$ cat config.mk
export PLATFORM = asap7
export DESIGN_NAME = imm_encoder_mod
export DESIGN_NICKNAME = d
export VERILOG_FILES = /design/src/rtl/imm_enc_pkg.sv /design/src/rtl/imm_range_chk_mod.sv /design/src/rtl/imm_encoder_mod.sv
export SDC_FILE = /design/constraint.sdc
export NUM_CORES = 1
export LEC_CHECK = 0
export BUFFER_PORTS_ARGS = -buffer_cell BUFx2_ASAP7_75t_R
export CAP_MARGIN = 30
export CORE_ASPECT_RATIO = 0.75
export CORE_MARGIN = 1.2
export CORE_UTILIZATION = 46
export CORNER = BC
export DETAILED_ROUTE_END_ITERATION = 16
export PLACE_DENSITY = 0.85
export RECOVER_POWER = 25
export SLEW_MARGIN = 20
export SYNTH_ARGS = -nofsm -noshare
export SYNTH_HDL_FRONTEND = slang
export SYNTH_SLANG_ARGS = --single-unit
$ cat constraint.sdc
# times in ps, capacitances in fF
create_clock -name clk_i -period 330 [get_ports clk_i]
set_input_delay 33 -clock clk_i [delete_from_list [all_inputs] [get_ports clk_i]]
set_output_delay 33 -clock clk_i [all_outputs]
set_load 1 [all_outputs]
$ cat src/rtl/imm_enc_pkg.sv
// Shared types and constants for the immediate encoder.
// Split-encoding enumerators exist only when IMM_ENC_SPLIT_EN is defined.
package imm_enc_pkg;

  localparam int unsigned IMM_W       = 12;
  localparam int unsigned RC_W        = 5;
  localparam int unsigned LONG_W      = 17;
  localparam int unsigned SPLIT_SHIFT = 15;

`ifdef IMM_ENC_SPLIT_EN
  typedef enum logic [1:0] {
    FmtShort   = 2'd0,
    FmtLong    = 2'd1,
    FmtSplitHi = 2'd2,
    FmtSplitLo = 2'd3
  } fmt_e;

  typedef enum logic [1:0] {
    StIdle   = 2'd0,
    StOutOne = 2'd1,
    StOutHi  = 2'd2,
    StOutLo  = 2'd3
  } state_e;
`else
  typedef enum logic [1:0] {
    FmtShort = 2'd0,
    FmtLong  = 2'd1,
    FmtErr   = 2'd3
  } fmt_e;

  typedef enum logic [1:0] {
    StIdle   = 2'd0,
    StOutOne = 2'd1
  } state_e;
`endif

  // Format of the first beat produced for a value with the given range flags.
  function automatic fmt_e classify(input logic fits12, input logic fits17);
    if (fits12) return FmtShort;
    if (fits17) return FmtLong;
`ifdef IMM_ENC_SPLIT_EN
    return FmtSplitHi;
`else
    return FmtErr;
`endif
  endfunction

endpackage

$ cat src/rtl/imm_range_chk_mod.sv
// Signed range classification of a 32-bit constant: fits in 12 bits, fits in 17 bits.
module imm_range_chk_mod
  import imm_enc_pkg::*;
(
  input  logic [31:0] value_i,
  output logic        fits12_o,
  output logic        fits17_o
);

  // A value fits N signed bits when bits [31:N-1] are all copies of the sign.
  logic [31-IMM_W+1:0]  upper12;
  logic [31-LONG_W+1:0] upper17;

  assign upper12  = value_i[31:IMM_W-1];
  assign upper17  = value_i[31:LONG_W-1];
  assign fits12_o = (&upper12) | ~(|upper12);
  assign fits17_o = (&upper17) | ~(|upper17);

endmodule

$ cat src/rtl/imm_encoder_mod.sv
// Encodes a 32-bit constant into Imm/Rc beats (SHORT, LONG, or SPLIT_HI+SPLIT_LO).
// Define IMM_ENC_SPLIT_EN to enable split encoding; otherwise out-of-range values yield ERR.
module imm_encoder_mod
  import imm_enc_pkg::*;
(
  input  logic              clk_i,
  input  logic              rstn_i,
  input  logic [31:0]       data_i,
  input  logic              in_valid_i,
  output logic              in_ready_o,
  output logic [IMM_W-1:0]  imm_o,
  output logic [RC_W-1:0]   rc_o,
  output logic              ext_ctrl_o,
  output logic [1:0]        fmt_o,
  output logic              out_valid_o,
  input  logic              out_ready_i
);

`ifdef IMM_ENC_SPLIT_EN
  localparam int unsigned DataW = 32;
`else
  // Without splitting, only the 17-bit forms ever read the stored word.
  localparam int unsigned DataW = LONG_W;
`endif

  state_e           state_q, state_d;
  fmt_e             fmt_q, fmt_d;
  logic [DataW-1:0] data_q;
  logic             fits12, fits17;
  logic             in_xfer, out_xfer;

  imm_range_chk_mod u_range_chk (
    .value_i  (data_i),
    .fits12_o (fits12),
    .fits17_o (fits17)
  );

  assign fmt_d    = classify(fits12, fits17);
  assign in_xfer  = in_valid_i & in_ready_o;
  assign out_xfer = out_valid_o & out_ready_i;

  always_ff @(posedge clk_i or negedge rstn_i) begin
    if (!rstn_i) begin
      state_q <= StIdle;
    end else begin
      state_q <= state_d;
    end
  end

  always_ff @(posedge clk_i or negedge rstn_i) begin
    if (!rstn_i) begin
      data_q <= '0;
      fmt_q  <= FmtShort;
    end else if (in_xfer) begin
      data_q <= data_i[DataW-1:0];
      fmt_q  <= fmt_d;
    end
  end

  always_comb begin
    state_d = state_q;
    unique case (state_q)
      StIdle: begin
        if (in_valid_i) begin
`ifdef IMM_ENC_SPLIT_EN
          state_d = (fmt_d == FmtSplitHi) ? StOutHi : StOutOne;
`else
          state_d = StOutOne;
`endif
        end
      end
      StOutOne: if (out_xfer) state_d = StIdle;
`ifdef IMM_ENC_SPLIT_EN
      StOutHi:  if (out_xfer) state_d = StOutLo;
      StOutLo:  if (out_xfer) state_d = StIdle;
`endif
      default:  state_d = StIdle;
    endcase
  end

  // Outputs decode only registered state, so they are stable across a stall.
  always_comb begin
    in_ready_o  = 1'b0;
    out_valid_o = 1'b0;
    imm_o       = '0;
    rc_o        = '0;
    ext_ctrl_o  = 1'b0;
    fmt_o       = FmtShort;
    unique case (state_q)
      StIdle: in_ready_o = 1'b1;
      StOutOne: begin
        out_valid_o = 1'b1;
        fmt_o       = fmt_q;
        if (fmt_q == FmtShort) begin
          imm_o = data_q[IMM_W-1:0];
        end else if (fmt_q == FmtLong) begin
          ext_ctrl_o = 1'b1;
          imm_o      = data_q[LONG_W-1:RC_W];
          rc_o       = data_q[RC_W-1:0];
        end
      end
`ifdef IMM_ENC_SPLIT_EN
      StOutHi: begin
        out_valid_o = 1'b1;
        ext_ctrl_o  = 1'b1;
        fmt_o       = FmtSplitHi;
        imm_o       = data_q[31 -: IMM_W];
        rc_o        = data_q[SPLIT_SHIFT+RC_W-1:SPLIT_SHIFT];
      end
      StOutLo: begin
        out_valid_o = 1'b1;
        ext_ctrl_o  = 1'b1;
        fmt_o       = FmtSplitLo;
        imm_o       = {2'b00, data_q[SPLIT_SHIFT-1:RC_W]};
        rc_o        = data_q[RC_W-1:0];
      end
`endif
      default: ;
    endcase
  end

endmodule

==> summary.md, run 1 <==
| Metric | Value |
|---|---|
| Cts hold-fix bufs | 0 |
| Routed len/inst | 1.747 um |
| Crit end category | output pin |
| Fin area | 22.12 um^2 |
| # rows | 18 |
| DR DRC count | 0 |
| Grt ovf | 0 |
| Vias in the first global route | 1302 |
| Achievable Freq | 3714 MHz |
| Leak | 0.009508 uW |
| MaxCap Viol Count | 0 |
| TritonCTS clock tree | done |
| Max VDD drop | 3.185 mV |
| Area growth from synthesis to layout | 33.43% |
| Num CTS Buffers | 3 |
| Top cell type by total area after synthesis | DFFASRHQNx1 |
| R2R cell count | 3 |
| Antenna viol nets, final | 0 |
| M4 WL | 58 um |
| Die footprint | 70.90 um^2 |
| Share of post-route cells with drive strength above 1 | 36.46% |
| Fin crit share | 81.60% |
| Multi-input gate area | 7.888 um^2 |
| Reg2reg setup slack | 166 ps |
| Vias | 1381 |
| Sequential-to-total area share from yosys stat | 45.73% |
| Wire length on M3 | 160 um |
| Largest net degree at the start of global routing | 34 |
| Final setup TNS | 0 ps |
| Crit-path max FO | 18 |
| CP arrival | 236 ps |
| Post-CTS setup buffer count | 0 |
| WHS | 1.467 ps |
| Largest cells by area after synthesis | DFFASRHQNx1 (46%), NOR2x1 (13%), OAI22x1 (11%) |
| Distinct cells, synth | 21 |
| Slew Viols, Final | 0 |
| Clock Sinks | 20 |
| HP Class | in -> async |
| WS Path Type | reg -> out |
| Post-DP HPWL | 298.6 um |
| Sequential Area | 7.582 um^2 |
| Post-DR vias/cell | 6.364 |
| Root Driver | BUFx2 |
| Total Routing Usage GR | 6.454% |
| Clk buf depth | 2 |
| Mean Syn Cell Area | 0.1535 um^2 |
| RSZ-0062 raised after global routing | no |
| Outcome | finished, final reports clean |
| CP Launch Type | flop |
| YS warnings | 1 |
| Iteration-0 DRC Markers | 24 |
| Most common cell after layout, fill and taps aside | BUFx2 |
| Input/output buffers | 57 |
| Synth top area share | 45.73% |
| I/O Pins | 58 |
| Cell Area, Synth | 16.58 um^2 |
| Post-layout nets | 218 |
| Number of gates resized after cts | 0 |
| Worst-Skew Late Latency | 34 ps |
| CP Data Required Time | 297 ps |
| Number of hold violations in the final report | 0 |
| Clock slew at reported path FFs | 26 ps |
| Max H-tree Level | 1 |
| First-pass GRT wire length | 596 um |
| FILL cells | 185 |
| Placement Setup Slack | 103.6 ps |
| Worst-Margin Slew | 158.4 ps |
| Chip height | 7.598 um |
| Final GP Congestion | 0.5323 |
| DRT M2 WL | 134 um |
| Worst slew margin | 50.51% |
| Finish-stage setup viols | 0 |
| Final setup margin | 60.73 ps |
| Pre-Repair DR Iteration Count | 2 |
| Yosys reg bits | 20 |
| CORE AREA | 33.33 um^2 |
| Most frequent cells in the layout | BUFx2 (60), NOR2x1 (24), DFFASRHQNx1 (20), TIEHIx1 (20), AO21x1 (18) |
| Wire length after detailed routing | 379 um |
| Tmin final | 269.3 ps |
| Syn Inst Count | 108 |
| Initial Util | 49.74% |
| Post-DP Area | 21.72 um^2 |
| PD cells | 13650 mW/mm^2 |
| Layout Skew | 3.246 ps |
| Ant diodes | 0 |
| Die Wd | 9.331 um |
final timing paths:
kind,startpoint,endpoint
max reg2reg,state_q[0],data_q[6]
min,rstn_i,state_q[0]
max,state_q[0],imm_o[1]
min in group clk_i,data_i[5],data_q[5]
max in group asynchronous,rstn_i,data_q[6]
min reg2reg,fmt_q[1],fmt_q[1]
power by group:
part	total, uW	switching (uW)	internal, uW	leakage [uW]
logic	110	52.6	57.1	0.00690
registers	138	30.4	108	0.00233
clock network	53.9	27.9	26.0	0.000283
critical path: stages, from the launching register on:
cell and delay, ps:
DFFASRHQNx1 68, OR3x1 86, OAI22x1 24, BUFx2 19
cells in the mapped netlist:
library cell / number
BUFx3: 3
BUFx2: 1
AND5x1: 3
AO21x1: 18
INVx1: 4
OR3x1: 2
OR5x1: 3
AND4x2: 1
TIEHIx1: 1
AND4x1: 1
AOI22x1: 1
NOR2x1: 24
DFFASRHQNx1: 20
OR4x1: 2
BUFx6f: 2
AND2x4: 1
BUFx12f: 1
OAI22x1: 13
OA21x2: 3
NAND2x1: 3
NOR3x1: 1
state kept, by name, summed over array words and instances, names as in the netlist:
name and count:
fmt_q 2, state_q 1, data_q 17
logic make-up after synthesis:
| group | share of synthesized area (%) |
|---|---|
| compound gates | 23.66 |
| buf+inv | 6.420 |
| flops | 45.73 |
| other cells | 0.2639 |
| simple gates | 23.92 |
layer usage:
| metal | track usage [%] | part of all wire, % | up-vias |
|---|---|---|---|
| M1 | - | - | 515 |
| M2 | 13.38 | 35 | 720 |
| M3 | 11.81 | 42 | 121 |
| M4 | 3.947 | 15 | 25 |
| M5 | 2.833 | 6.6 | 0 |
| M6 | 0 | 0 | 0 |
| M7 | 0 | 0 | - |
area by class of cell:
class,count,area share [%]
Multi-Input combinational cell,76,35.66
Sequential cell,20,34.28
Timing Repair Buffer,57,18.79
Tap cell,36,4.746
Tie cell,20,3.955
Clock buffer,4,1.780
Inverter,4,0.7910
per-stage QoR:
stage	power, uW	cells	util, %
3_3_place_gp	247.3	213	65.18
6_report	302.0	217	66.36
2_1_floorplan	219.7	127	-
4_1_cts	302.3	217	66.36
5_1_grt	311.8	217	66.36
3_5_place_dp	249.9	213	65.18
(Power assumes the default switching activity.)
==> run 2: changes to the inputs <==
Settings changed: ABC_AREA from default to 1, CORE_UTILIZATION 46 to 45, PLACE_DENSITY 0.85 to 0.84.
Clock period 330 ps to 220 ps, I/O delays scaled along.
==> run 2 against run 1 <==
Critical path depth unchanged; worst setup slack got worse by 48 ps; routed wire length increased by 5.0%; critical endpoint is now imm_o[2]; largest cell class unchanged; largest power group unchanged.
==> summary.md, run 2 <==
| Metric | Value |
|---|---|
| Wire length after detailed routing | 398 um (+5.0%) |
| Top cell type by total area after synthesis | DFFASRHQNx1 |
| Die footprint | 80.55 um^2 (+14%) |
| Num CTS Buffers | 3 (unchanged) |
| Most frequent cells in the layout | BUFx2 (72), NOR2x1 (32), INVx1 (22) |
| Sequential-to-total area share from yosys stat | 39.19% (-6.5 points) |
| Max reg flops | 17 (unchanged) |
| Largest net degree at the start of global routing | 40 (+18%) |
| CORE AREA | 40.53 um^2 (+22%) |
| Most common cell in the netlist | NOR2x1 |
| MaxCap Viol Count | 0 (unchanged) |
| PD cells | 16690 mW/mm^2 (+22%) |
| Total Routing Usage GR | 6.173% (-0.28 points) |
| RSZ-0062 raised after global routing | no |
| Leak | 0.01211 uW (+27%) |
| Yosys reg bits | 20 (unchanged) |
| Post-DP Area | 24.39 um^2 (+12%) |
| Max VDD drop | 5.210 mV (+64%) |
| First-pass GRT wire length | 642 um (+7.7%) |
| TritonCTS clock tree | done |
| Dpl cells | 257 (+21%) |
| GRT M2 Usage | 11.64% (-1.7 points) |
| Largest regs | data_q: 17 flops, fmt_q: 2 flops, state_q: 1 flops |
| Slew Viols, Final | 0 (unchanged) |
| Share of post-route cells with drive strength above 1 | 35.19% (-1.3 points) |
| Routed len/inst | 1.458 um (-17%) |
| Largest cells by area after synthesis | DFFASRHQNx1 (39%), NOR2x1 (14%), AO21x1 (7.7%) |
| M4 global-route usage | 3.289% (-0.66 points) |
| Core Util, Final | 63.31% (-3.1 points) |
| Antenna viol nets, final | 0 (unchanged) |
| Final GP Congestion | 0.5291 (-0.60%) |
| Tmin final | 207.8 ps |
| Crit end category | output pin |
| Clock slew at reported path FFs | 26 ps (about the same) |
| Pre-Repair DR Iteration Count | 4 (+2) |
| Post-DP HPWL | 326.2 um (+9.2%) |
| I/O Pins | 58 (unchanged) |
| Synth top area share | 39.19% (-6.5 points) |
| Number of gates resized after cts | 0 (unchanged) |
| Crit-path max FO | 19 (+1) |
| Cell Area, Synth | 19.35 um^2 (+17%) |
| Clk buf depth | 2 (unchanged) |
| Iteration-0 DRC Markers | 29 (+21%) |
| Chip height | 8.078 um (+6.3%) |
| Initial Util | 47.74% (-2.0 points) |
| Multi-input gate area | 9.477 um^2 (+20%) |
| WHS | 1.290 ps (-0.1773 ps) |
| Area growth from synthesis to layout | 32.63% |
| Finish-stage setup viols | 0 (unchanged) |
| Sequential Area | 7.582 um^2 (unchanged) |
| Most common cell after layout, fill and taps aside | BUFx2 |
| Achievable Freq | 4813 MHz |
| CP Launch Type | flop |
| Layout Skew | 2.685 ps (-0.5607 ps) |
| WS Path Type | reg -> out |
| Outcome | finished, final reports clean |
| Number of hold violations in the final report | 0 (unchanged) |
| Post-layout nets | 270 (+24%) |
| Vias | 1531 (+11%) |
| Input/output buffers | 57 (unchanged) |
| Root Driver | BUFx2 |
| Syn Inst Count | 148 (+37%) |
| Grt ovf | 0 (unchanged) |
| Post-DR vias/cell | 5.608 (-12%) |
| Die Wd | 9.971 um (+6.9%) |
| Main synth FF type | DFFASRHQNx1 |
| Commonest cells post-synth | NOR2x1 (32), INVx1 (22), DFFASRHQNx1 (20) |
| Final setup TNS | 0 ps (unchanged) |
| YS warnings | 1 (unchanged) |
| # rows | 20 (+2) |
| Mean Syn Cell Area | 0.1307 um^2 (-15%) |
| Vias in the first global route | 1462 (+12%) |
| Clock Sinks | 20 (unchanged) |
| Fin crit share | 94.44% |
| Distinct cells, synth | 22 (+4.8%) |
| Ys async rst share | 100.0% (unchanged) |
| Fin area | 25.66 um^2 (+16%) |
| Largest Register | data_q |
| HP Class | in -> reg |
| Ant diodes | 0 (unchanged) |
| Max H-tree Level | 1 (unchanged) |
| Worst-Skew Late Latency | 34 ps (about the same) |
| FILL cells | 233 (+26%) |
| Worst slew margin | 74.21% (+24 points) |
| CP Data Required Time | 198 ps (-99 ps) |
| Worst-Margin Slew | 82.53 ps (-75.84 ps) |
| M3 usage | 12.38% (+0.57 points) |
| CP arrival | 186 ps (-51 ps) |
| Layout Cells excl Fill | 273 (+26%) |
| DR DRC count | 0 (unchanged) |
| GR peak layer | M3 |
==> run 2: critical path, cell delays in order, from the launching register on <==
cell and delay (ps):
DFFASRHQNx1 67, NOR2x2 35, AO32x1 31, BUFx2 15
==> run 2: report_power, final <==
group,switching [uW],internal (uW)
sequential,26.2,153
clock,41.9,39.0
combinational,86.7,81.5
==> run 2: kinds of logic (layout without fill, tap and decap cells) <==
logic type / after synthesis / in the layout / share of synthesized area [%]
AND/OR/NAND/NOR: 62 / 62 / 31.12
buffers and inverters: 31 / 97 / 11.61
other: 1 / 20 / 0.2261
flip-flops: 20 / 20 / 39.19
AO/OA/AOI/OAI: 34 / 34 / 17.86
==> run 2: final cells by class <==
| class | instances | share of cell area [%] |
|---|---|---|
| clock buffers | 4 | 1.534 |
| well taps | 40 | 4.545 |
| tie cells | 20 | 3.409 |
| inverters | 23 | 4.091 |
| multi-input cells | 96 | 36.93 |
| repair buffers | 70 | 19.94 |
| flip-flops and latches | 20 | 29.55 |
==> run 2: stage by stage <==
stage                     power (uW)  setup slack (ps)
after floorplan                308.1             68.52
after global placement         343.7             58.93
after detailed placement       346.1             54.83
after CTS                      428.9             14.09
after global routing           444.7             6.257
final                          428.2             12.24
==> run 2: routing by layer <==
layer	vias up	wire, um
M1	632	-
M7	-	0
M3	121	186
M4	40	50
M6	0	0
M2	738	125
M5	0	36
==> run 2: worst paths after layout <==
check	startpoint	to	slack (ps)	cells past startpoint
min reg2reg	data_q[7]	data_q[7]	54	2
min in group asynchronous	rstn_i	data_q[10]	3	2
min	data_i[16]	data_q[16]	1	2
max in group asynchronous	rstn_i	data_q[16]	203	2
max reg2reg	state_q[0]	data_q[2]	53	3
max	state_q[0]	imm_o[2]	12	3
==> run 2: repair_timing <==
item | 4_1_cts | 5_1_grt
setup buffers | 0 | 0
endpoints found under the hold margin | 31 | 0
hold buffers | 12 | 0
==> run 3: changes to the inputs <==
Settings changed: MAX_ROUTING_LAYER from default to M5, RECOVER_POWER 25 to 50.
==> run 3 against run 2 <==
Worst setup slack better by 2.8 ps; sequential share of layout area rose by 0.27 points; maximum frequency increased by 1.3%; non-clock buffer count is the same; first-iteration DRC count decreased by 6.9%; clock-buffer cell count down 1; critical endpoint is now imm_o[10]; largest cell class unchanged; highest routed layer unchanged.
==> summary.md, run 3 (synthesized netlist as in run 2, its figures left out) <==
| Metric | Value |
|---|---|
| Outcome | finished, final reports clean |
| CP Launch Type | flop |
| Largest Register | data_q |
| First-pass GRT wire length | 657 um (+2.3%) |
| Pre-Repair DR Iteration Count | 4 (unchanged) |
| Area growth from synthesis to layout | 31.42% |
| Crit. Startpoint | state_q[0] |
| Slowest-stage cell, CP | DFFASRHQNx1 |
| Wire length after detailed routing | 403 um (+1.3%) |
| Fin area | 25.43 um^2 (-0.91%) |
| Finish-stage setup viols | 0 (unchanged) |
| Worst-Margin Slew | 136.3 ps (+53.75 ps) |
| Vias | 1570 (+2.5%) |
| Top delay family on crit path | flip-flops |
| DRT M2 WL | 137 um (+9.6%) |
| Critical register-to-register path startpoint | state_q[0] |
| Hold path start | data_i[16] |
| Post-layout nets | 270 (unchanged) |
| Post-CTS setup buffer count | 0 (unchanged) |
| Total Routing Usage GR | 8.135% (+2.0 points) |
| R2R cell count | 3 (unchanged) |
| Hold path depth | 2 (unchanged) |
| Most frequent cells in the layout | BUFx2 (72), NOR2x1 (32), INVx1 (22) |
| Largest regs | data_q: 17 flops, fmt_q: 2 flops, state_q: 1 flops |
| Critical path buffers and inverters | 1 (unchanged) |
| Grt ovf | 0 (unchanged) |
| Post-DP HPWL | 324.9 um (-0.40%) |
| Post-DP Area | 24.39 um^2 (unchanged) |
| Achievable Freq | 4878 MHz (+1.3%) |
| Most common cell after layout, fill and taps aside | BUFx2 |
| Max H-tree Level | 1 (unchanged) |
| MaxCap Viol Count | 0 (unchanged) |
| TritonCTS clock tree | done |
| Crit-path max FO | 19 (unchanged) |
| DR DRC count | 0 (unchanged) |
| Antenna viol nets, final | 0 (unchanged) |
| Clock slew at reported path FFs | 24 ps (about the same) |
| Routed len/inst | 1.482 um (+1.6%) |
| Share of post-route cells with drive strength above 1 | 34.91% (-0.28 points) |
| Die Wd | 9.971 um (unchanged) |
| Crit end category | output pin |
| Reg2reg setup slack | 28 ps (-25 ps) |
| Iteration-0 DRC Markers | 27 (-6.9%) |
| Slew Viols, Final | 0 (unchanged) |
| M4 WL | 43 um (-14%) |
| Fin crit share | 93.18% (-1.3 points) |
| Cell Chain, Critical Path | NOR2x2 -> AO32x1 -> BUFx2 |
| R2r endpoint | data_q[5] |
| Max reg flops | 17 (unchanged) |
| Clock Sinks | 20 (unchanged) |
| Leak | 0.01186 uW (-2.0%) |
| Largest net degree at the start of global routing | 40 (unchanged) |
| Number of hold violations in the final report | 0 (unchanged) |
| Root Driver | BUFx2 |
| Chip height | 8.078 um (unchanged) |
| CP Data Required Time | 198 ps (about the same) |
| Layout Skew | 2.768 ps (+0.08231 ps) |
| Tmin final | 205.0 ps (-2.762 ps) |
| Clk buf depth | 2 (unchanged) |
| Worst slew margin | 57.41% (-17 points) |
| Die footprint | 80.55 um^2 (unchanged) |
| Vias in the first global route | 1480 (+1.2%) |
| Initial Util | 47.74% (unchanged) |
| CORE AREA | 40.53 um^2 (unchanged) |
| # rows | 20 (unchanged) |
| Input/output buffers | 57 (unchanged) |
| I/O Pins | 58 (unchanged) |
| Final setup TNS | 0 ps (unchanged) |
| RSZ-0062 raised after global routing | no |
| Final GP Congestion | 0.5672 (+7.2%) |
| Ant diodes | 0 (unchanged) |
| Max VDD drop | 4.471 mV (-14%) |
| PD cells | 15990 mW/mm^2 (-4.2%) |
| Num CTS Buffers | 3 (unchanged) |
| HP Class | in -> reg |
| Core Util, Final | 62.73% (-0.58 points) |
| Post-DR vias/cell | 5.772 (+2.9%) |
| CP arrival | 183 ps (-3 ps) |
| Hold EP | data_q[16] |
| WS Path Type | reg -> out |
| Worst-Skew Late Latency | 34 ps (about the same) |
| Wire length on M3 | 184 um (-1.1%) |
| CP peak stage delay | 65 ps (-2 ps) |
run 3: cell types whose count changed in the layout (fill, tap and decap cells not counted), sizes merged:
cell / delta
BUF: -1
run 3: area by class of cell:
type	instances	area, um^2
fill	241	15.10
multi-input combinational	96	9.419
sequential	20	7.582
timing repair buffer	70	5.118
tap	40	1.166
inverter	23	1.050
tie	20	0.8748
clock buffer	3	0.2187
run 3: layer usage:
metal | track usage [%] | vias to the layer above | part of all wire (%)
M2 | 12.75 | 789 | 34
M4 | 2.935 | 40 | 11
M5 | 3.065 | 0 | 9.2
M6 | - | 0 | 0
M3 | 11.96 | 110 | 46
M1 | - | 631 | -
M7 | - | - | 0
run 3: worst max-delay path by stage:
| stage | to | slack, ps | cells after the start |
|---|---|---|---|
| floorplan | imm_o[10] | 69 | 3 |
| global placement | imm_o[2] | 59 | 3 |
| detailed placement | imm_o[7] | 55 | 3 |
| CTS | imm_o[7] | 15 | 3 |
| global route | imm_o[9] | 9 | 3 |
| finish | imm_o[10] | 15 | 3 |
run 3: timing repair:
item / in CTS / in global routing
hold buffers: 12 / 0
endpoints found under the hold margin: 31 / 0
resized for setup: 0 / 0
run 3: report_power, final:
group	switching [uW]	leakage, uW	internal (uW)	total (uW)
Clock	40.1	0.000130	18.7	58.8
Combinational	87.3	0.00942	81.9	169
Sequential	25.5	0.00231	153	178
run 3: per-stage QoR:
stage | total power, uW | hold slack, ps | cells | setup slack, ps
floorplan | 308.1 | 5.097 | 167 | 68.52
global placement | 343.6 | 31.37 | 257 | 58.88
detailed placement | 346.2 | 31.20 | 257 | 55.25
CTS | 406.7 | 1.806 | 272 | 15.10
global route | 423.4 | 0.2422 | 272 | 8.669
finish | 406.6 | 2.007 | 272 | 15.00
